The PDK used here is ASAP7 with modified .lib files: the timing, capacitance and power values were changed, while the .lef, .gds and wire RC files are unchanged. All results below are for the modified .lib, and differ from what the original PDK gives.

$ cat config.mk
export PLATFORM = asap7
export DESIGN_NAME = ar_arbiter
export DESIGN_NICKNAME = d
export VERILOG_FILES = /design/src/rtl/ar_arbiter.sv
export SDC_FILE = /design/constraint.sdc
export NUM_CORES = 1
export LEC_CHECK = 0
export ABC_AREA = 1
export BC_NLDM_LIB_FILES = /design/modified/asap7sc7p5t_AO_RVT_FF_nldm_211120.lib /design/modified/asap7sc7p5t_INVBUF_RVT_FF_nldm_220122.lib /design/modified/asap7sc7p5t_OA_RVT_FF_nldm_211120.lib /design/modified/asap7sc7p5t_SIMPLE_RVT_FF_nldm_211120.lib /design/modified/asap7sc7p5t_SEQ_RVT_FF_nldm_220123.lib
export BUFFER_PORTS_ARGS = -buffer_cell BUFx3_ASAP7_75t_R
export CAP_MARGIN = 20
export CELL_PAD_IN_SITES_DETAIL_PLACEMENT = 0
export CELL_PAD_IN_SITES_GLOBAL_PLACEMENT = 1
export CORE_UTILIZATION = 33
export CORNER = BC
export CTS_CLUSTER_DIAMETER = 20
export CTS_CLUSTER_SIZE = 12
export DETAILED_ROUTE_END_ITERATION = 10
export GPL_TIMING_DRIVEN = 0
export MAX_ROUTING_LAYER = M5
export PLACE_DENSITY = 0.95
export SLEW_MARGIN = 10
export SYNTH_ARGS = -nofsm -noshare
export SYNTH_HDL_FRONTEND = slang
export SYNTH_SLANG_ARGS = --single-unit
$ cat constraint.sdc
# times in ps, capacitances in fF
create_clock -name ACLK -period 520 [get_ports ACLK]
set_clock_uncertainty 20 [all_clocks]
set_input_delay 26 -clock ACLK [delete_from_list [all_inputs] [get_ports ACLK]]
set_output_delay 26 -clock ACLK [all_outputs]
set_load 5 [all_outputs]
$ cat src/rtl/ar_arbiter.sv
// ar_arbiter: per-slave read-address arbiter for an AXI crossbar.
//
// Shares one slave AR channel among NUM_MASTERS masters, caps the number of
// outstanding reads at PENDING_DEPTH, and keeps an in-order queue of granted
// master indices so the R-channel router knows who owns the current read data.
//
// Ports:
//   ACLK, ARESET               clock (rising edge), synchronous active-high reset
//   M_AR* / M_ARVALID          per-master AR payload and request, master i in slice i
//   M_ARREADY                  per-master accept (only the granted bit can be set)
//   S_AR* / S_ARVALID          granted payload and request towards the slave
//   S_ARREADY                  slave accept
//   S_RVALID/S_RREADY/S_RLAST  observed R handshake; a last beat retires one read
//   r_owner, r_owner_valid     master owning the oldest outstanding read, queue non-empty
//   outstanding                number of reads issued and not yet retired
//
// Build option:
//   AR_ARB_FIXED_PRIO_EN       when defined, the lowest-index requester always wins
//                              and the round-robin pointer is held at zero.
module ar_arbiter #(
    parameter int NUM_MASTERS   = 4,
    parameter int ID_WIDTH      = 4,
    parameter int ADDR_WIDTH    = 32,
    parameter int LEN_WIDTH     = 4,
    parameter int SIZE_WIDTH    = 3,
    parameter int PENDING_DEPTH = 4
) (
    input  logic                                ACLK,
    input  logic                                ARESET,
    input  logic [NUM_MASTERS*ID_WIDTH-1:0]     M_ARID,
    input  logic [NUM_MASTERS*ADDR_WIDTH-1:0]   M_ARADDR,
    input  logic [NUM_MASTERS*LEN_WIDTH-1:0]    M_ARLEN,
    input  logic [NUM_MASTERS*SIZE_WIDTH-1:0]   M_ARSIZE,
    input  logic [NUM_MASTERS*2-1:0]            M_ARBURST,
    input  logic [NUM_MASTERS-1:0]              M_ARVALID,
    output logic [NUM_MASTERS-1:0]              M_ARREADY,
    output logic [ID_WIDTH-1:0]                 S_ARID,
    output logic [ADDR_WIDTH-1:0]               S_ARADDR,
    output logic [LEN_WIDTH-1:0]                S_ARLEN,
    output logic [SIZE_WIDTH-1:0]               S_ARSIZE,
    output logic [1:0]                          S_ARBURST,
    output logic                                S_ARVALID,
    input  logic                                S_ARREADY,
    input  logic                                S_RVALID,
    input  logic                                S_RREADY,
    input  logic                                S_RLAST,
    output logic [$clog2(NUM_MASTERS)-1:0]      r_owner,
    output logic                                r_owner_valid,
    output logic [$clog2(PENDING_DEPTH):0]      outstanding
);

    localparam int MIDX_W = $clog2(NUM_MASTERS);
    localparam int QA_W   = $clog2(PENDING_DEPTH);
    localparam int PTR_W  = QA_W + 1;

    typedef enum logic [0:0] {StIdle, StGrant} state_e;

    state_e              state_q;
    logic [MIDX_W-1:0]   grant_q;
    logic [MIDX_W-1:0]   rr_ptr_q;
    logic                s_arvalid_q;

    logic [PTR_W-1:0]    wr_ptr_q;
    logic [PTR_W-1:0]    rd_ptr_q;
    logic [MIDX_W-1:0]   owner_mem [PENDING_DEPTH];

    logic                win_found;
    logic [MIDX_W-1:0]   win_idx;
    logic [MIDX_W-1:0]   cand;
    logic                q_empty;
    logic                q_full;
    logic                ar_hs;
    logic                q_push;
    logic                q_pop;

    // Search upward from rr_ptr_q with wrap. In the fixed-priority build
    // rr_ptr_q stays zero, so the same search degenerates to lowest-index-wins.
    always_comb begin
        win_found = 1'b0;
        win_idx   = '0;
        cand      = '0;
        for (int k = 0; k < NUM_MASTERS; k++) begin
            cand = MIDX_W'((int'(rr_ptr_q) + k) % NUM_MASTERS);
            if (!win_found && M_ARVALID[cand]) begin
                win_found = 1'b1;
                win_idx   = cand;
            end
        end
    end

    // Payload mux and per-master ready, decoded from the registered grant.
    always_comb begin
        S_ARID    = '0;
        S_ARADDR  = '0;
        S_ARLEN   = '0;
        S_ARSIZE  = '0;
        S_ARBURST = '0;
        M_ARREADY = '0;
        for (int i = 0; i < NUM_MASTERS; i++) begin
            if (grant_q == MIDX_W'(i)) begin
                S_ARID       = M_ARID[i*ID_WIDTH +: ID_WIDTH];
                S_ARADDR     = M_ARADDR[i*ADDR_WIDTH +: ADDR_WIDTH];
                S_ARLEN      = M_ARLEN[i*LEN_WIDTH +: LEN_WIDTH];
                S_ARSIZE     = M_ARSIZE[i*SIZE_WIDTH +: SIZE_WIDTH];
                S_ARBURST    = M_ARBURST[i*2 +: 2];
                M_ARREADY[i] = s_arvalid_q & S_ARREADY;
            end
        end
    end

    assign S_ARVALID = s_arvalid_q;

    assign ar_hs   = s_arvalid_q & S_ARREADY;
    assign q_empty = (wr_ptr_q == rd_ptr_q);
    assign q_full  = (outstanding == PTR_W'(PENDING_DEPTH));
    // q_full guard is redundant (arbitration already blocks when full) but
    // keeps the queue safe if that invariant is ever broken.
    assign q_push  = ar_hs & ~q_full;
    // A last beat with nothing outstanding is a protocol error and is dropped.
    assign q_pop   = S_RVALID & S_RREADY & S_RLAST & ~q_empty;

    always_ff @(posedge ACLK) begin
        if (ARESET) begin
            state_q     <= StIdle;
            grant_q     <= '0;
            rr_ptr_q    <= '0;
            s_arvalid_q <= 1'b0;
        end else begin
            case (state_q)
                StIdle: begin
                    if (win_found && !q_full) begin
                        grant_q     <= win_idx;
                        s_arvalid_q <= 1'b1;
                        state_q     <= StGrant;
                    end
                end
                StGrant: begin
                    if (S_ARREADY) begin
                        s_arvalid_q <= 1'b0;
                        state_q     <= StIdle;
`ifndef AR_ARB_FIXED_PRIO_EN
                        rr_ptr_q    <= (grant_q == MIDX_W'(NUM_MASTERS - 1)) ?
                                       '0 : grant_q + 1'b1;
`endif
                    end
                end
                default: begin
                    state_q     <= StIdle;
                    s_arvalid_q <= 1'b0;
                end
            endcase
        end
    end

    always_ff @(posedge ACLK) begin
        if (ARESET) begin
            wr_ptr_q <= '0;
            rd_ptr_q <= '0;
        end else begin
            if (q_push) begin
                wr_ptr_q <= wr_ptr_q + 1'b1;
            end
            if (q_pop) begin
                rd_ptr_q <= rd_ptr_q + 1'b1;
            end
        end
    end

    // Storage needs no reset: entries are only read between push and pop.
    always_ff @(posedge ACLK) begin
        if (q_push) begin
            owner_mem[wr_ptr_q[QA_W-1:0]] <= grant_q;
        end
    end

    assign outstanding   = wr_ptr_q - rd_ptr_q;
    assign r_owner_valid = ~q_empty;
    assign r_owner       = q_empty ? '0 : owner_mem[rd_ptr_q[QA_W-1:0]];

endmodule

$ cat asap7_excerpts/config.mk
# Some lines of asap7/config.mk
# The design's config.mk overrides what is set with ?=.
export DONT_USE_CELLS          = *x1p*_ASAP7* *xp*_ASAP7*
export DONT_USE_CELLS          += SDF* ICG*
export PLACE_DENSITY ?= 0.60
export MIN_ROUTING_LAYER       ?= M2
export MIN_CLK_ROUTING_LAYER   ?= M4
export MAX_ROUTING_LAYER       ?= M7
$ cat asap7_excerpts/tech.lef
# Some lines of asap7/lef/asap7_tech_1x_201209.lef
LAYER M2
  TYPE ROUTING ;
  DIRECTION HORIZONTAL ;
  WIDTH 0.018 ;
  PITCH 0.045 0.036 ;
END M2
LAYER M3
  TYPE ROUTING ;
  DIRECTION VERTICAL ;
  PITCH 0.036 ;
  WIDTH 0.018 ;
END M3
LAYER M4
  TYPE ROUTING ;
  DIRECTION HORIZONTAL ;
  PITCH 0.048 ;
  WIDTH 0.024 ;
END M4
LAYER M5
  TYPE ROUTING ;
  DIRECTION VERTICAL ;
  PITCH 0.048 ;
  WIDTH 0.024 ;
END M5
LAYER M6
  TYPE ROUTING ;
  DIRECTION HORIZONTAL ;
  PITCH 0.064 ;
  WIDTH 0.032 ;
END M6
LAYER M7
  TYPE ROUTING ;
  DIRECTION VERTICAL ;
  PITCH 0.064 ;
  WIDTH 0.032 ;
  TYPE ROUTING ;
  DIRECTION VERTICAL ;
END M7
# Some lines of asap7/lef/asap7sc7p5t_28_R_1x_220121a.lef
SITE asap7sc7p5t
  CLASS CORE ;
  SIZE 0.054 BY 0.270 ;
END asap7sc7p5t
$ cat asap7_excerpts/setRC.tcl
# Some lines of asap7/setRC.tcl
# kohm/um and fF/um, for estimates until the routed wires are extracted.
set_layer_rc -layer M2 -resistance 4.62311E-02 -capacitance 1.84542E-01
set_layer_rc -layer M3 -resistance 3.63251E-02 -capacitance 1.53955E-01
set_layer_rc -layer M4 -resistance 2.03083E-02 -capacitance 1.89434E-01
set_layer_rc -layer M5 -resistance 1.93005E-02 -capacitance 1.71593E-01
set_layer_rc -layer M6 -resistance 1.18619E-02 -capacitance 1.76146E-01
set_layer_rc -layer M7 -resistance 1.25311E-02 -capacitance 1.47030E-01
set_wire_rc -signal -resistance 3.23151E-02 -capacitance 1.73323E-01
set_wire_rc -clock -resistance 5.13971E-02 -capacitance 1.44549E-01
$ cat asap7_excerpts/modified/cells.lib
/* modified .lib (not the original values) */
/* Excerpt of the modified library that the flow read. Cells: for some kinds of gate, the type with
   the most instances after synthesis of the first run. It also covers part of the worst setup path
   after layout of the first run. Some of that path's arcs have their delay table, with only the
   index points near the path's slews and loads. Where several tables fit an arc's edges, the
   slowest sets its delay; tables that set no delay on this path are left out. The other tables are
   samples, cut to their first index points. Units and nominal conditions, the same in each file,
   are given once. Other cells, attributes and tables are omitted. */
/* /design/modified/asap7sc7p5t_AO_RVT_FF_nldm_211120.lib (modified) */
library (asap7sc7p5t_AO_RVT_FF_nldm_211120) {
  delay_model : table_lookup;
  capacitive_load_unit (1,ff);
  leakage_power_unit : "1pW";
  time_unit : "1ps";
  voltage_unit : "1V";
  nom_voltage : 0.77;
  lu_table_template (delay_template_7x7_x1) {
    variable_1 : input_net_transition;
    variable_2 : total_output_net_capacitance;
  }
  power_lut_template (power_template_7x7_x1) {
    variable_1 : input_transition_time;
    variable_2 : total_output_net_capacitance;
  }
  cell (AO21x1_ASAP7_75t_R) {
    area : 0.08748;
    leakage_power () {
      value : 58.2307;
    }
    pin (Y) {
      direction : output;
      function : "(A1 * A2) + (B)";
      internal_power () {
        related_pin : "B";
        when : "(!A1 * !A2)";
        rise_power (power_template_7x7_x1) {
          index_1 ("5, 10, 20");
          index_2 ("0.72, 1.44");
          values ( \
            "0.215494, 0.225632", \
            "0.205147, 0.213489", \
            "0.199088, 0.20665" \
          );
        }
      }
    }
    pin (A1) {
      direction : input;
      capacitance : 0.76261;
    }
    pin (A2) {
      direction : input;
      capacitance : 0.780033;
    }
    pin (B) {
      direction : input;
      capacitance : 0.780389;
    }
  }
  cell (AO22x1_ASAP7_75t_R) {
    area : 0.13122;
    pin (Y) {
      direction : output;
      function : "(A1 * A2) + (B1 * B2)";
      timing () {
        related_pin : "B1";
        timing_sense : positive_unate;
        timing_type : combinational;
        when : "(!A1 * A2 * B2)";
        cell_fall (delay_template_7x7_x1) {
          index_1 ("20, 40");
          index_2 ("0.72, 1.44");
          values ( \
            "23.3615, 25.796", \
            "28.7718, 31.2865" \
          );
        }
      }
    }
    pin (A1) {
      direction : input;
      capacitance : 0.510599;
    }
    pin (A2) {
      direction : input;
      capacitance : 0.554844;
    }
    pin (B1) {
      direction : input;
      capacitance : 0.540568;
    }
    pin (B2) {
      direction : input;
      capacitance : 0.573339;
    }
  }
}
/* /design/modified/asap7sc7p5t_INVBUF_RVT_FF_nldm_220122.lib (modified) */
library (asap7sc7p5t_INVBUF_RVT_FF_nldm_211120) {
  lu_table_template (delay_template_7x7_x1) {
    variable_1 : input_net_transition;
    variable_2 : total_output_net_capacitance;
  }
  cell (BUFx2_ASAP7_75t_R) {
    area : 0.0729;
    leakage_power () {
      value : 62.6246;
    }
    pin (Y) {
      direction : output;
      function : "A";
    }
    pin (A) {
      direction : input;
      capacitance : 0.773236;
    }
  }
  cell (BUFx3_ASAP7_75t_R) {
    area : 0.08748;
    pin (Y) {
      direction : output;
      function : "A";
      timing () {
        related_pin : "A";
        timing_sense : positive_unate;
        timing_type : combinational;
        cell_fall (delay_template_7x7_x1) {
          index_1 ("5, 10");
          index_2 ("1.44, 2.88, 5.76");
          values ( \
            "10.9578, 12.4071, 14.8519", \
            "12.4103, 13.8607, 16.2994" \
          );
        }
      }
    }
    pin (A) {
      direction : input;
      capacitance : 0.929307;
    }
  }
  cell (INVx1_ASAP7_75t_R) {
    area : 0.04374;
    leakage_power () {
      value : 28.3761;
    }
    pin (Y) {
      direction : output;
      function : "!A";
    }
    pin (A) {
      direction : input;
      capacitance : 0.813622;
    }
  }
  cell (INVx2_ASAP7_75t_R) {
    area : 0.05832;
    pin (Y) {
      direction : output;
      function : "!A";
      timing () {
        related_pin : "A";
        timing_sense : negative_unate;
        timing_type : combinational;
        cell_fall (delay_template_7x7_x1) {
          index_1 ("20, 40");
          index_2 ("1.44, 2.88, 5.76");
          values ( \
            "7.8009, 10.9287, 15.7076", \
            "9.78989, 14.0169, 20.3978" \
          );
        }
      }
    }
    pin (A) {
      direction : input;
      capacitance : 1.57134;
    }
  }
}
/* /design/modified/asap7sc7p5t_OA_RVT_FF_nldm_211120.lib (modified) */
library (asap7sc7p5t_OA_RVT_FF_nldm_211120) {
  lu_table_template (delay_template_7x7_x1) {
    variable_1 : input_net_transition;
    variable_2 : total_output_net_capacitance;
  }
  power_lut_template (power_template_7x7_x1) {
    variable_1 : input_transition_time;
    variable_2 : total_output_net_capacitance;
  }
  cell (OA22x2_ASAP7_75t_R) {
    area : 0.1458;
    leakage_power () {
      value : 69.4251;
    }
    pin (Y) {
      direction : output;
      function : "(A1 * B1) + (A1 * B2) + (A2 * B1) + (A2 * B2)";
      timing () {
        related_pin : "B1";
        timing_sense : positive_unate;
        timing_type : combinational;
        when : "(A1 * A2 * !B2)";
        cell_fall (delay_template_7x7_x1) {
          index_1 ("5, 10, 20");
          index_2 ("1.44, 2.88");
          values ( \
            "16.2371, 18.3988", \
            "17.2192, 19.3832", \
            "19.2441, 21.3897" \
          );
        }
      }
      internal_power () {
        related_pin : "B2";
        when : "(!A1 * A2 * !B1)";
        rise_power (power_template_7x7_x1) {
          index_1 ("5, 10");
          index_2 ("1.44, 2.88");
          values ( \
            "0.26834, 0.280119", \
            "0.261163, 0.272477" \
          );
        }
      }
    }
    pin (A1) {
      direction : input;
      capacitance : 0.678004;
    }
    pin (A2) {
      direction : input;
      capacitance : 0.721046;
    }
    pin (B1) {
      direction : input;
      capacitance : 0.625155;
    }
    pin (B2) {
      direction : input;
      capacitance : 0.686209;
    }
  }
}
/* /design/modified/asap7sc7p5t_SIMPLE_RVT_FF_nldm_211120.lib (modified) */
library (asap7sc7p5t_SIMPLE_RVT_FF_nldm_250407) {
  lu_table_template (delay_template_7x7) {
    variable_1 : input_net_transition;
    variable_2 : total_output_net_capacitance;
  }
  cell (AND2x2_ASAP7_75t_R) {
    area : 0.08748;
    cell_leakage_power : 63.9726;
    leakage_power () {
      value : 63.9726;
    }
    pin (Y) {
      direction : output;
      function : "(A * B)";
      timing () {
        related_pin : "A";
        timing_sense : positive_unate;
        timing_type : combinational;
        cell_rise (delay_template_7x7) {
          index_1 ("5, 10");
          index_2 ("1.44, 2.88");
          values ( \
            "23.3091, 27.3003", \
            "24.8649, 28.8523" \
          );
        }
      }
    }
    pin (A) {
      direction : input;
      capacitance : 0.582493;
    }
    pin (B) {
      direction : input;
      capacitance : 0.594321;
    }
  }
  cell (FAx1_ASAP7_75t_R) {
    area : 0.20412;
    cell_leakage_power : 117.798;
    leakage_power () {
      value : 117.798;
    }
    pin (CON) {
      direction : output;
      function : "(!A * !B) + (!A * !CI) + (!B * !CI)";
      timing () {
        related_pin : "A";
        timing_sense : negative_unate;
        timing_type : combinational;
        cell_rise (delay_template_7x7) {
          index_1 ("5, 10, 20");
          index_2 ("0.72, 1.44, 2.88");
          values ( \
            "15.0293, 19.0738, 27.0739", \
            "16.4784, 20.5365, 28.5603", \
            "19.1292, 23.1871, 31.2312" \
          );
        }
      }
    }
    pin (SN) {
      direction : output;
      function : "(A * B * !CI) + (A * !B * CI) + (!A * B * CI) + (!A * !B * !CI)";
    }
    pin (A) {
      direction : input;
      capacitance : 2.75843;
    }
    pin (B) {
      direction : input;
      capacitance : 3.02667;
    }
    pin (CI) {
      direction : input;
      capacitance : 2.22924;
    }
  }
  cell (NAND2x1_ASAP7_75t_R) {
    area : 0.08748;
    cell_leakage_power : 33.5905;
    leakage_power () {
      value : 33.5905;
    }
    pin (Y) {
      direction : output;
      function : "(!A) + (!B)";
      timing () {
        related_pin : "B";
        timing_sense : negative_unate;
        timing_type : combinational;
        cell_rise (delay_template_7x7) {
          index_1 ("20, 40");
          index_2 ("2.88, 5.76");
          values ( \
            "14.3298, 20.7653", \
            "18.9231, 26.4658" \
          );
        }
      }
    }
    pin (A) {
      direction : input;
      capacitance : 1.39188;
    }
    pin (B) {
      direction : input;
      capacitance : 1.39391;
    }
  }
  cell (NOR2x1_ASAP7_75t_R) {
    area : 0.08748;
    cell_leakage_power : 37.157;
    leakage_power () {
      value : 37.157;
    }
    pin (Y) {
      direction : output;
      function : "(!A * !B)";
      timing () {
        related_pin : "A";
        timing_sense : negative_unate;
        timing_type : combinational;
        cell_rise (delay_template_7x7) {
          index_1 ("5, 10");
          index_2 ("0.72, 1.44, 2.88");
          values ( \
            "9.47291, 12.1103, 17.2688", \
            "11.1745, 13.896, 19.0803" \
          );
        }
      }
    }
    pin (A) {
      direction : input;
      capacitance : 1.18749;
    }
    pin (B) {
      direction : input;
      capacitance : 1.20357;
    }
  }
  cell (OR2x2_ASAP7_75t_R) {
    area : 0.08748;
    cell_leakage_power : 96.1191;
    leakage_power () {
      value : 96.1191;
    }
    pin (Y) {
      direction : output;
      function : "(A) + (B)";
      timing () {
        related_pin : "A";
        timing_sense : positive_unate;
        timing_type : combinational;
        cell_rise (delay_template_7x7) {
          index_1 ("5, 10");
          index_2 ("1.44, 2.88");
          values ( \
            "14.1409, 16.4726", \
            "15.686, 18.0117" \
          );
        }
      }
    }
    pin (A) {
      direction : input;
      capacitance : 0.597084;
    }
    pin (B) {
      direction : input;
      capacitance : 0.594924;
    }
  }
  cell (XOR2x2_ASAP7_75t_R) {
    area : 0.16038;
    cell_leakage_power : 141.948;
    leakage_power () {
      value : 141.948;
    }
    pin (Y) {
      direction : output;
      function : "(A * !B) + (!A * B)";
      timing () {
        related_pin : "A";
        timing_sense : non_unate;
        timing_type : combinational;
        cell_rise (delay_template_7x7) {
          index_1 ("5, 10");
          index_2 ("1.44, 2.88, 5.76");
          values ( \
            "20.4197, 22.705, 26.5953", \
            "21.7168, 24.0057, 27.8952" \
          );
        }
      }
    }
    pin (A) {
      direction : input;
      capacitance : 1.0257;
    }
    pin (B) {
      direction : input;
      capacitance : 1.11419;
    }
  }
}
/* /design/modified/asap7sc7p5t_SEQ_RVT_FF_nldm_220123.lib (modified) */
library (asap7sc7p5t_SEQ_RVT_FF_nldm_220123) {
  lu_table_template (delay_template_7x7) {
    variable_1 : input_net_transition;
    variable_2 : total_output_net_capacitance;
  }
  power_lut_template (passive_power_template_7x1) {
    variable_1 : input_transition_time;
  }
  cell (DFFHQNx1_ASAP7_75t_R) {
    area : 0.2916;
    leakage_power () {
      value : 100.968;
    }
    pin (QN) {
      direction : output;
      function : "IQN";
      timing () {
        related_pin : "CLK";
        timing_sense : non_unate;
        timing_type : rising_edge;
        cell_rise (delay_template_7x7) {
          index_1 ("10, 20");
          index_2 ("0.72, 1.44, 2.88");
          values ( \
            "39.5671, 43.2536, 49.3609", \
            "42.4387, 46.172, 52.2712" \
          );
        }
      }
    }
    pin (CLK) {
      direction : input;
      capacitance : 0.678613;
      internal_power () {
        when : "(!D * !QN)";
        fall_power (passive_power_template_7x1) {
          index_1 ("5, 10");
          values ( \
            "0.970818, 0.962981" \
          );
        }
      }
    }
    pin (D) {
      direction : input;
      capacitance : 0.807755;
    }
    ff (IQN,IQNN) {
      clocked_on : "CLK";
      next_state : "!D";
    }
  }
}
The following results are with the modified .lib, not the original.
Word level (Yosys, flattened, before mapping)
Memories as Yosys holds them, arrays and structs flattened. A register that Yosys moved wholly into a read port is not among the register bits.
Cells that the tools add are included.
- flip-flop bits (word level): 12
- bits in writable memories: 8
- word-level logic and storage cells: 97
- memories: 1
- add/subtract/negate cells: 7
- order comparisons: 4
- eq/ne operators: 7
- muxes and demuxes: 52
- bitwise operators: 8
- reduce and logical (&&, ||, !) cells: 12
- memory list (name ; depth ; bits a word ; rd ports ; clocked after memory_dff ; wr ports ; line ; text):
    owner_mem ; 4 ; 2 ; 1 ; 1 ; 1 ; 65 ; logic [MIDX_W-1:0] owner_mem [PENDING_DEPTH];
- operator list (kind ; number):
    $mux W32 ; 4
    $mux W4 ; 8
    $mux W2 ; 12
    $mux W1 ; 18
    $lt A2 B3 Y1 const B ; 4
    $mux W3 ; 4
    $bmux W1 S2 ; 4
    $add A3 B1 Y3 const B ; 2
    $reduce_and A2 Y1 ; 3
    $and A1 B1 Y1 ; 5
    $add A2 B1 Y2 const B ; 2
    $add A2 B2 Y2 const B ; 2
    $eq A2 B2 Y1 const B ; 2
    $logic_and A1 B1 Y1 ; 4
    $logic_not A1 Y1 ; 4
    $ne A2 B2 Y1 const B ; 2
    $pmux W1 S2 ; 2
    $eq A3 B3 Y1 ; 1
    $eq A3 B3 Y1 const B ; 1
    $not A1 Y1 ; 3
    $sub A3 B3 Y3 ; 1
    $eq A2 B1 Y1 const B ; 1
    $logic_not A2 Y1 ; 1

Depth between registers and ports, before layout
Gate-level depths: netlist of the first run.
- depth in word-level cells: 15
- gate-level depth with buffers: 11
- mapped depth without buffers: 11

Least setup slack after synthesis of the first run
No wires, ideal clock.
- path type: register to register
- start: reg rd_ptr_q[0]
- end: reg wr_ptr_q[1]
- arrival time: 231.2 ps
- setup slack: 253.1 ps
- cell stages (with the launch flop): 12
- path buffers: 1
- period minus slack after synthesis: 266.9 ps
- cells stage by stage: DFFHQNx1 INVx1 NAND2x1 FAx1 INVx1 NAND2x1 NAND2x2 NAND2x2 NAND2x2 BUFx12f AO21x1 AOI21x1
- cells in the longest elaborated chain, start to end: 4
- RTL lines (item ; line ; text):
    start, declared ; 64 ; logic [PTR_W-1:0] rd_ptr_q;
    start signal, assigned ; 164 ; rd_ptr_q <= rd_ptr_q + 1'b1;
    $sub A3 B3 Y3 ; 176 ; assign outstanding = wr_ptr_q - rd_ptr_q;
    net outstanding[2] ; 49 ; output logic [$clog2(PENDING_DEPTH):0] outstanding
    $eq A3 B3 Y1 ; 115 ; assign q_full = (outstanding == PTR_W'(PENDING_DEPTH));
    $not A1 Y1 ; 118 ; assign q_push = ar_hs & ~q_full;
    $and A1 B1 Y1 ; 118 ;
    end signal, assigned ; 161 ; wr_ptr_q <= wr_ptr_q + 1'b1;
    end, declared ; 63 ; logic [PTR_W-1:0] wr_ptr_q;
The timed path passes the listed nets, and every way through them passes these cells.
A chain may end at the register's enable or synchronous reset.

Worst setup path after layout of the first run
- start: reg grant_q[0]
- end: out S_ARADDR[13]
- cells in the longest elaborated chain, start to end: 5
- elaborated cells on any way between the ends: 8
- classes of those cells: 3 x eq/ne; 4 x mux; 1 x reduce/logical
- RTL lines (item ; line ; text):
    start, declared ; 59 ; logic [MIDX_W-1:0] grant_q;
    start signal, assigned ; 132 ; grant_q <= win_idx;
    $logic_not A2 Y1 ; 100 ; if (grant_q == MIDX_W'(i)) begin
    $mux W32 (3 in a row) ; 100 ;
    $mux W32 * ; 100 ;
    end, declared ; 38 ; output logic [ADDR_WIDTH-1:0] S_ARADDR,
Mark *: on every way between the ends. The rest lies on a longest branch, timed or not.

Use of the excerpt's cells after synthesis of the first run
- cells by type (cell type ; number ; area of all instances (um^2)):
    AO21x1 ; 49 ; 4.287
    NAND2x1 ; 49 ; 4.287
    AO22x1 ; 45 ; 5.905
    INVx1 ; 40 ; 1.750
    OA22x2 ; 37 ; 5.395
    DFFHQNx1 ; 22 ; 6.415
    BUFx2 ; 21 ; 1.531
    NOR2x1 ; 11 ; 0.962
    INVx2 ; 6 ; 0.350
    XOR2x2 ; 4 ; 0.642
    FAx1 ; 1 ; 0.204
    AND2x2 ; 1 ; 0.087
    OR2x2 ; 1 ; 0.087
    types not in the excerpt (16) ; 85 ; 11.183
    all cells ; 372 ; 43.084

Slew, load and delay along the final worst setup path of the first run
Extracted parasitics: loads include the wires, and delays are computed at the effective capacitance, not at the whole load.
- path type: register to output
- clock arrival at the launching flip-flop: 36.4 ps
- arc by arc (cell type ; timing arc ; transitions ; wire delay to the input (ps) ; input slew (ps) ; output load (fF) ; cell delay (ps)):
    DFFHQNx1 ; CLK -> QN ; rise -> rise ; 0.0 ; 18.3 ; 1.57 ; 46.2
    BUFx4f ; A -> Y ; rise -> rise ; 0.1 ; 20.3 ; 16.18 ; 22.8
    INVx2 ; A -> Y ; rise -> fall ; 0.8 ; 26.2 ; 4.60 ; 14.8
    NAND2x1 ; B -> Y ; fall -> rise ; 0.3 ; 20.3 ; 3.53 ; 15.5
    INVx1 ; A -> Y ; rise -> fall ; 0.3 ; 22.4 ; 5.58 ; 23.5
    BUFx2 ; A -> Y ; fall -> fall ; 0.5 ; 36.0 ; 8.66 ; 27.5
    AO22x1 ; B1 -> Y ; fall -> fall ; 2.7 ; 25.7 ; 0.90 ; 25.5
    OA22x2 ; B1 -> Y ; fall -> fall ; 0.1 ; 9.6 ; 1.09 ; 16.6
    BUFx3 ; A -> Y ; fall -> fall ; 0.1 ; 6.7 ; 5.52 ; 14.7
- arrival time: 249.3 ps
- data required time: 474.0 ps
- setup slack: 224.7 ps

The following results are with the modified .lib, not the original.
==> flow_metrics.py, run 1 <==
metrics = {
    "critical_path": {
        "crit_family": "buffers and inverters",
        "crit_type": "flop to output port",
        "critPathBufInv": 5,
        "cp.depth": 8,
        "r2r_slack_ps": 245,
        "required_ps": 474,
        "crit_chain": "BUFx4f > INVx2 > NAND2x1 > INVx1 > BUFx2 > AO22x1 > OA22x2 > BUFx3",
        "crit_path_top_delay_cell": "DFFHQNx1",
        "reg2reg_depth": 11,
        "worstSetupStartpointType": "flop",
        "cp.arrival_ps": 249,
        "cp_slowest_stage_delay_ps": 46,
        "end_kind": "output port",
        "cp_max_fo": 10,
    },
    "drt": {
        "top_layer": "M5",
        "first_pass_iters": 4,
        "dr_wl_m4_um": 216,
        "drc": 0,
        "routedWlPerCell_um": 2.28,
        "drtIter0Drc": 99,
        "wl_um": 1610,
        "drtAntennaViolNets": 0,
        "wl_m2_um": 567,
        "wl_m3_um": 703,
        "vias": 4768,
        "vias_per_cell": 6.74,
    },
    "timing": {
        "finalHoldViolations": 0,
        "worst_pin_slew_ps": 93.7,
        "rsz0062_at_grt": "no",
        "finalSetupViolations": 0,
        "max_clock_freq_ghz": 3.39,
        "timing.setup.tns_ps": 0,
        "period_needed_ps": 295,
        "fin_crit_sh": 0.568,
        "max_slew_margin": 0.707,
        "report.final.slew_viol_count": 0,
    },
    "power_and_ir_drop": {
        "peakVddDrop_mv": 3.00,
        "finalPower_mw": 0.704,
        "p_per_area_mw_per_mm2": 10400,
        "power.leakage_nw": 28.9,
    },
    "placed_design": {
        "io_buffers": 244,
        "placed_cells": 700,
        "place_hpwl_um": 1410,
        "gp_congestion": 0.671,
        "dpl_cell_area_um2": 66.9,
    },
    "grt": {
        "grt_max_degree": 12,
        "grt_pass1_vias": 4585,
        "grt_usage": 0.135,
        "grt_pass1_wl_um": 2380,
        "grt_overflow_total": 0,
    },
    "synthesis": {
        "synth_area_leaders": "DFFHQNx1 15%, AO22x1 14%, OA22x2 13%, AO21x1 9.9%, NAND2x1 9.9%",
        "synth-seq-cells": 22,
        "synth_warnings": 1,
        "synth_top_area_frac": 0.149,
        "synthCells": 372,
        "synth_commonest_cells": "49 x AO21x1, 49 x NAND2x1, 45 x AO22x1",
        "synth_ff_type": "DFFHQNx1",
        "ys_types": 29,
        "ys_seq_area_frac": 0.149,
        "syn-num-nets": 563,
        "syn_area_per_cell_um2": 0.116,
        "synth_top_area_cell": "DFFHQNx1",
        "synthesis.area_um2": 43.1,
        "synthArstFlopShare": 0,
    },
    "worst_hold_path": {
        "worstHoldPathCells": 5,
        "hold_class": "input pin to flop",
    },
    "clocking": {
        "htree_levels": 1,
        "cts.clk_slew.worst_paths_ps": 18,
        "cts-resized-gates": 0,
        "ctsRootBufferMaster": "BUFx4",
        "cts_buffers": 3,
        "cts.sinks": 22,
        "hold_buffers": 4,
        "cts_tree": "built",
        "clk_latency_ps": 37,
        "postCtsSetupBuffers": 0,
        "clk_path_buf_depth": 2,
    },
    "cells_and_area": {
        "final_core_util": 0.522,
        "drive_gt1_frac": 0.573,
        "multiInputGateArea_um2": 31.7,
        "instances_no_fill": 707,
        "final_nets": 816,
        "n_antenna_cell": 0,
        "area_delta_synth_final_pct": 56.6,
        "fin_area_um2": 67.5,
        "ff_latch_area_um2": 6.42,
        "n_fill_cell": 672,
    },
    "floorplan": {
        "die-area_um2": 180,
        "std_cell_rows": 42,
        "die_y_um": 13.4,
        "num_io_pins": 246,
        "coreArea_um2": 129,
        "initial_core_util": 0.333,
        "die_w_um": 13.4,
    },
    "outcome": {
        "status": "completed",
    },
    "job": {
        "drv_cap": 0,
    },
}
[cells by family (layout without fill, tap and decap cells)]
family,count (synthesis),count (layout),share of synthesized area
adders and majority gates,1,1,0.00474
xor gates and xnor gates,7,7,0.0271
buffers and inverters,75,326,0.116
and+or+nand+nor,78,78,0.181
AOI/OAI and AO/OA,189,189,0.522
DFF,22,22,0.149
[power breakdown]
part | leakage (nW) | switching [mW] | internal (mW) | total (mW)
sequential | 2.40 | 0.00508 | 0.101 | 0.106
clock | 0.164 | 0.0229 | 0.0253 | 0.0483
combinational | 26.3 | 0.227 | 0.323 | 0.550
total | 28.9 | 0.255 | 0.449 | 0.704
[sequential cells by signal (all words and copies together), names as in the netlist, named ones only]
| register | count |
|---|---|
| rd_ptr_q | 3 |
| grant_q | 2 |
| S_ARVALID | 1 |
| wr_ptr_q | 3 |
| state_q | 1 |
| owner_mem | 8 |
| rr_ptr_q | 2 |
[routing by layer]
metal / GRT usage / up-vias
M1: - / 1825
M6: - / 0
M4: 0.0415 / 124
M3: 0.203 / 414
M5: 0.0385 / 0
M7: - / -
M2: 0.221 / 2405
[metrics by stage]
stage	setup slack, ps	hold WS [ps]
global route	213	0.520
floorplan	253	16.6
CTS	223	1.67
detailed placement	243	22.9
finish	225	1.75
global placement	248	22.8
[worst register-to-register path: stages, from the launching register on]
cell,delay (ps)
DFFHQNx1,60
INVx1,28
NAND2x1,13
FAx1,29
INVx1,16
NAND2x1,19
NAND2x2,10
NAND2x2,11
NAND2x2,13
BUFx12f,18
AO21x1,20
AOI21x1,10
[cell usage in the layout, fill, tap and decap left out]
master and instances:
BUFx3 244, NAND2x1 49, AO21x1 49, AO22x1 45
INVx1 40, OA22x2 37, OAI21x1 28, BUFx2 25
DFFHQNx1 22, OA21x2 14, NOR2x1 11, NAND2x2 9
INVx2 6, AOI21x1 6, AO221x1 4, OAI22x1 4
XOR2x2 4, NAND3x1 4, BUFx12f 3, NOR2x2 3
XNOR2x1 3, BUFx4 3, BUFx4f 2, BUFx6f 1
INVx4 1, INVx6 1, OA211x2 1, OA31x2 1
OR2x2 1, AND2x2 1, FAx1 1
[worst paths after layout]
kind | end | startpoint
worst max-delay path | S_ARADDR[13] | grant_q[0]
worst min-delay path | state_q | S_ARREADY
worst max register to register | wr_ptr_q[1] | rd_ptr_q[0]
worst min register to register | owner_mem[1][1] | owner_mem[1][1]
[layout make-up]
cell class / instances / area share
multi-input cells: 275 / 0.469
flip-flops and latches: 22 / 0.0951
clock buffers: 3 / 0.00454
plain buffers: 27 / 0.0400
well taps: 84 / 0.0363
inverters: 48 / 0.0341
repair buffers: 248 / 0.321
Power figures use the tool's default switching activity.
==> run 2: changes to the inputs <==
CORE_UTILIZATION = 27   (was 33)
PLACE_DENSITY = 0.84   (was 0.95)
clock period = 240 ps   (was 520 ps; I/O delays follow)
The following results are with the modified .lib, not the original.
==> run 2 against run 1 <==
The flow now finishes with violations (negative setup slack). Critical path depth fell by 1. Clock power rose to 2.9 times the previous value. Register-to-register slack worse by 250 ps. Utilization down 6.0 points. Clock-buffer cell count up 1. Sequential cell count stayed put. Critical path type unchanged.
==> flow_metrics.py, run 2 (synthesized netlist as in run 1, its figures left out) <==
metrics = {
    "outcome": {
        "status": "complete, but fails checks",
        "violations": "negative setup slack",
    },
    "cells_and_area": {
        "largest_register_ff_count": 8,
        "final_cell_mix": "271 x BUFx3, 49 x AO21x1, 45 x NAND2x1, 44 x AO22x1",
        "n_fill_cell": 809,
        "final_nets": 851,
        "final_common_cell": "BUFx3",
        "ff_latch_area_um2": 6.46,
        "n_antenna_cell": 0,
        "fin_area_um2": 72.2,
        "area_delta_synth_final_pct": 67.6,
        "multiInputGateArea_um2": 32.0,
        "drive_gt1_frac": 0.615,
    },
    "drt": {
        "drc": 0,
        "vias_per_cell": 6.45,
        "routedWlPerCell_um": 2.25,
        "wl_m2_um": 574,
        "vias": 4844,
        "dr_wl_m4_um": 199,
        "drtAntennaViolNets": 0,
        "wl_m3_um": 744,
        "drtIter0Drc": 66,
        "first_pass_iters": 4,
        "wl_um": 1690,
    },
    "timing": {
        "report.final.slew_viol_count": 0,
        "worst_pin_slew_ps": 57.9,
        "rsz0062_at_grt": "yes",
        "fin_crit_sh": 1.03,
        "finalHoldViolations": 0,
        "setup_ws_ps": -6.94,
        "period_needed_ps": 247,
        "timing.setup.tns_ps": -206,
        "max_slew_margin": 0.819,
        "max_clock_freq_ghz": 4.05,
        "whs_ps": 1.85,
        "finalSetupViolations": 44,
    },
    "critical_path": {
        "cp_max_fo": 6,
        "required_ps": 208,
        "crit_top_cell": "BUFx3",
        "cp.arrival_ps": 215,
        "reg2reg_depth": 11,
        "r2r_end": "wr_ptr_q[1]",
        "crit_type": "flop to output port",
        "worstSetupStartpointType": "flop",
        "crit_chain": "BUFx12 > NOR2x2 > BUFx3 > BUFx3 > AO22x2 > AO221x1 > BUFx3",
        "end_kind": "output port",
        "cp_slowest_stage_delay_ps": 48,
        "reg2reg_from": "rd_ptr_q[0]",
        "crit_path_top_delay_cell": "DFFHQNx1",
        "r2r_slack_ps": -6,
    },
    "worst_hold_path": {
        "worstHoldPathCells": 7,
        "hold_start": "M_ARVALID[0]",
        "hold_class": "input pin to flop",
        "hold_path_end": "grant_q[1]",
    },
    "floorplan": {
        "num_io_pins": 246,
        "die_w_um": 14.6,
        "coreArea_um2": 156,
        "initial_core_util": 0.276,
        "std_cell_rows": 46,
        "die_y_um": 14.6,
        "die-area_um2": 214,
    },
    "power_and_ir_drop": {
        "p_per_area_mw_per_mm2": 23000,
        "power.leakage_nw": 32.9,
        "finalPower_mw": 1.66,
        "peakVddDrop_mv": 4.96,
    },
    "clocking": {
        "ctsRootBufferMaster": "BUFx4",
        "clk_path_buf_depth": 2,
        "cts_tree": "built",
        "cts.clk_slew.worst_paths_ps": 19,
        "cts_buffers": 3,
        "clk_latency_ps": 37,
        "htree_levels": 1,
        "cts.sinks": 22,
    },
    "placed_design": {
        "dp_worst_setup_slack_ps": -24.9,
        "place_hpwl_um": 1420,
        "io_buffers": 244,
        "dpl_cell_area_um2": 67.2,
        "gp_congestion": 0.636,
    },
    "grt": {
        "grt_max_degree": 13,
        "grt_usage": 0.118,
        "grt_pass1_vias": 4912,
        "grt_pass1_wl_um": 2490,
        "grt_overflow_total": 0,
    },
    "job": {
        "drv_cap": 0,
    },
}
[run 2: cell types whose count changed in the layout (fill, tap and decap cells not counted), sizes merged]
cell,change
BUF,+35
INV,+1
[run 2: layout make-up]
cell class	instances	share of cell area
clock buffers	4	0.00666
flip-flops and latches	22	0.0894
well taps	92	0.0371
repair buffers	282	0.346
plain buffers	27	0.0430
multi-input cells	275	0.443
inverters	48	0.0343
repair inverters	1	0.000606
[run 2: through the flow]
step,cells,utilization
floorplan,372,-
finish,751,0.462
global placement,708,0.430
detailed placement,708,0.430
CTS,748,0.457
global route,751,0.462
[run 2: worst max-delay path: cells and delay by family (launching register included)]
family | cells | cell delay (ps)
AO/OA/AOI/OAI | 2 | 43
buffers and inverters | 4 | 67
flip-flops | 1 | 48
AND/OR/NAND/NOR | 1 | 18
[run 2: how the worst max path moves through the flow]
stage / depth (start not counted) / from / endpoint
floorplan: 11 / rd_ptr_q[0] / wr_ptr_q[1]
global placement: 11 / rd_ptr_q[0] / owner_mem[2][1]
detailed placement: 11 / rd_ptr_q[0] / wr_ptr_q[1]
CTS: 7 / grant_q[1] / S_ARADDR[12]
global route: 8 / grant_q[0] / S_ARADDR[10]
finish: 7 / grant_q[1] / S_ARADDR[12]
[run 2: per-layer routing]
metal,global-route usage,part of all wire,up-vias
M3,0.184,0.44,381
M7,-,0,-
M6,-,0,0
M5,0.0431,0.10,0
M2,0.188,0.34,2435
M4,0.0242,0.12,133
M1,-,-,1895
[run 2: what timing repair did]
action,CTS,global route
setup buffers,22,3
pin swaps,5,12
cloned,1,0
resized for setup,40,11
hold endpoints to repair,13,0
setup endpoints to repair,62,60
hold buffers,13,0
[run 2: where the power goes]
part / switching [mW] / internal (mW)
Combinational: 0.515 / 0.775
Clock: 0.0533 / 0.0883
Sequential: 0.00968 / 0.218
==> run 3: changes to the inputs <==
CORE_UTILIZATION = 30   (was 27)
HOLD_SLACK_MARGIN = 12.0   (was default)
PLACE_DENSITY = 0.88   (was 0.84)
clock period = 280 ps   (was 240 ps; I/O delays follow)
The following results are with the modified .lib, not the original.
==> run 3 against run 2 <==
Sequential cell count unchanged. Critical path depth unchanged. The flow now finishes without violations. Via count down 0.25%. Hold slack better by 14 ps. Register-to-register slack better by 14 ps. Combinational power down 19%. Power down 19%. Global-route usage up 0.68 points.
==> flow_metrics.py, run 3 (synthesized netlist as in run 1, its figures left out) <==
metrics = {
    "outcome": {
        "status": "completed",
    },
    "grt": {
        "grt_max_degree": 14,
        "grt_pass1_vias": 4648,
        "grt_overflow_total": 0,
        "grt_pass1_wl_um": 2410,
        "grt_usage": 0.124,
    },
    "clocking": {
        "ctsRootBufferMaster": "BUFx4",
        "cts.sinks": 22,
        "cts.clk_slew.worst_paths_ps": 20,
        "cts_buffers": 3,
        "clk_latency_ps": 38,
        "htree_levels": 1,
        "cts_tree": "built",
        "clk_path_buf_depth": 2,
    },
    "timing": {
        "finalHoldViolations": 0,
        "report.final.slew_viol_count": 0,
        "max_slew_margin": 0.707,
        "worst_pin_slew_ps": 93.7,
        "timing.setup.tns_ps": 0,
        "finalSetupViolations": 0,
        "fin_crit_sh": 0.974,
        "rsz0062_at_grt": "no",
        "period_needed_ps": 273,
        "max_clock_freq_ghz": 3.67,
    },
    "critical_path": {
        "worstSetupStartpointType": "flop",
        "startpoint": "grant_q[1]",
        "cp_max_fo": 10,
        "end_kind": "output port",
        "cp.arrival_ps": 239,
        "required_ps": 246,
        "crit_type": "flop to output port",
        "reg2reg_from": "rd_ptr_q[0]",
    },
    "drt": {
        "wl_um": 1620,
        "drtAntennaViolNets": 0,
        "vias": 4832,
        "drc": 0,
        "wl_m3_um": 693,
        "routedWlPerCell_um": 2.19,
        "dr_wl_m4_um": 186,
        "first_pass_iters": 4,
        "drtIter0Drc": 152,
        "wl_m2_um": 589,
        "vias_per_cell": 6.56,
    },
    "cells_and_area": {
        "final_nets": 841,
        "largest_register_ff_count": 8,
        "n_antenna_cell": 0,
        "final_core_util": 0.491,
        "area_delta_synth_final_pct": 61.7,
        "final_cell_mix": "248 x BUFx3, 49 x AO21x1, 48 x NAND2x1, 46 x BUFx2, 45 x AO22x1",
        "drive_gt1_frac": 0.596,
        "final_common_cell": "BUFx3",
    },
    "floorplan": {
        "die-area_um2": 196,
        "std_cell_rows": 44,
        "die_y_um": 14.0,
        "coreArea_um2": 142,
        "initial_core_util": 0.304,
        "num_io_pins": 246,
        "die_w_um": 14.0,
    },
    "worst_hold_path": {
        "hold_class": "input pin to flop",
        "hold_start": "S_ARREADY",
    },
    "power_and_ir_drop": {
        "peakVddDrop_mv": 3.56,
        "p_per_area_mw_per_mm2": 19300,
        "power.leakage_nw": 30.1,
    },
    "placed_design": {
        "io_buffers": 244,
        "gp_congestion": 0.841,
        "place_hpwl_um": 1390,
    },
    "job": {
        "drv_cap": 0,
    },
}
run 3: cell count changes in the layout (fill, tap and decap cells not counted), moves of 2 or more:
cell,delta
NAND2x2,-3
BUFx3,-23
BUFx4f,-4
BUFx2,+26
DFFHQNx1,+2
BUFx6f,-4
DFFHQNx2,-2
INVx2,+2
NAND2x1,+3
BUFx5,-2
run 3: through the flow:
stage / hold slack [ps] / power [mW] / area (µm²) / std cells / setup WS [ps]
after floorplan: 4.63 / 0.826 / 43.1 / 372 / 13.1
after global placement: 10.9 / 1.22 / 67.0 / 704 / 7.99
after detailed placement: 11.1 / 1.22 / 67.0 / 704 / 5.74
after CTS: 14.4 / 1.34 / 69.3 / 734 / 2.85
after global routing: 17.2 / 1.37 / 69.7 / 737 / 0.396
final: 16.0 / 1.34 / 69.7 / 737 / 7.27
run 3: final cells by class:
| type | count | area (µm²) |
|---|---|---|
| clock inverters | 1 | 0.0875 |
| plain buffers | 27 | 2.71 |
| inverters | 48 | 2.33 |
| repair buffers | 273 | 23.5 |
| clock buffers | 3 | 0.306 |
| well taps | 88 | 2.57 |
| fillers | 755 | 72.1 |
| flip-flops and latches | 22 | 6.43 |
| multi-input cells | 275 | 31.7 |
run 3: worst max-delay path, cell delays in order (launching register included):
cell and delay, ps:
DFFHQNx1 53, BUFx12f 20, NAND2x1 12, INVx1 27
BUFx2 30, AO21x1 22, OA22x2 17, BUFx3 15
run 3: worst paths after layout:
kind                     end  slack [ps]  depth (start not counted)
min              rr_ptr_q[0]          16                          6
max reg2reg      wr_ptr_q[1]           8                         11
max             S_ARADDR[24]           7                          7
min reg2reg  owner_mem[2][1]          27                          3
run 3: power breakdown:
group / switching, mW / total [mW] / internal [mW]
registers: 0.00935 / 0.196 / 0.187
clock network: 0.0496 / 0.0997 / 0.0502
logic: 0.426 / 1.05 / 0.621
run 3: layer usage:
metal	vias to the layer above	GRT usage	part of all wire
M5	0	0.0427	0.090
M2	2443	0.206	0.36
M7	-	-	0
M4	138	0.0353	0.12
M1	1875	-	-
M6	0	-	0
M3	376	0.183	0.43
run 3: repair_timing:
action / in CTS / in global routing
setup buffers: 0 / 3
endpoints found under the setup margin: 35 / 36
hold endpoints to repair: 14 / 0
hold buffers: 26 / 0
resized for setup: 2 / 3
pin swaps: 0 / 0
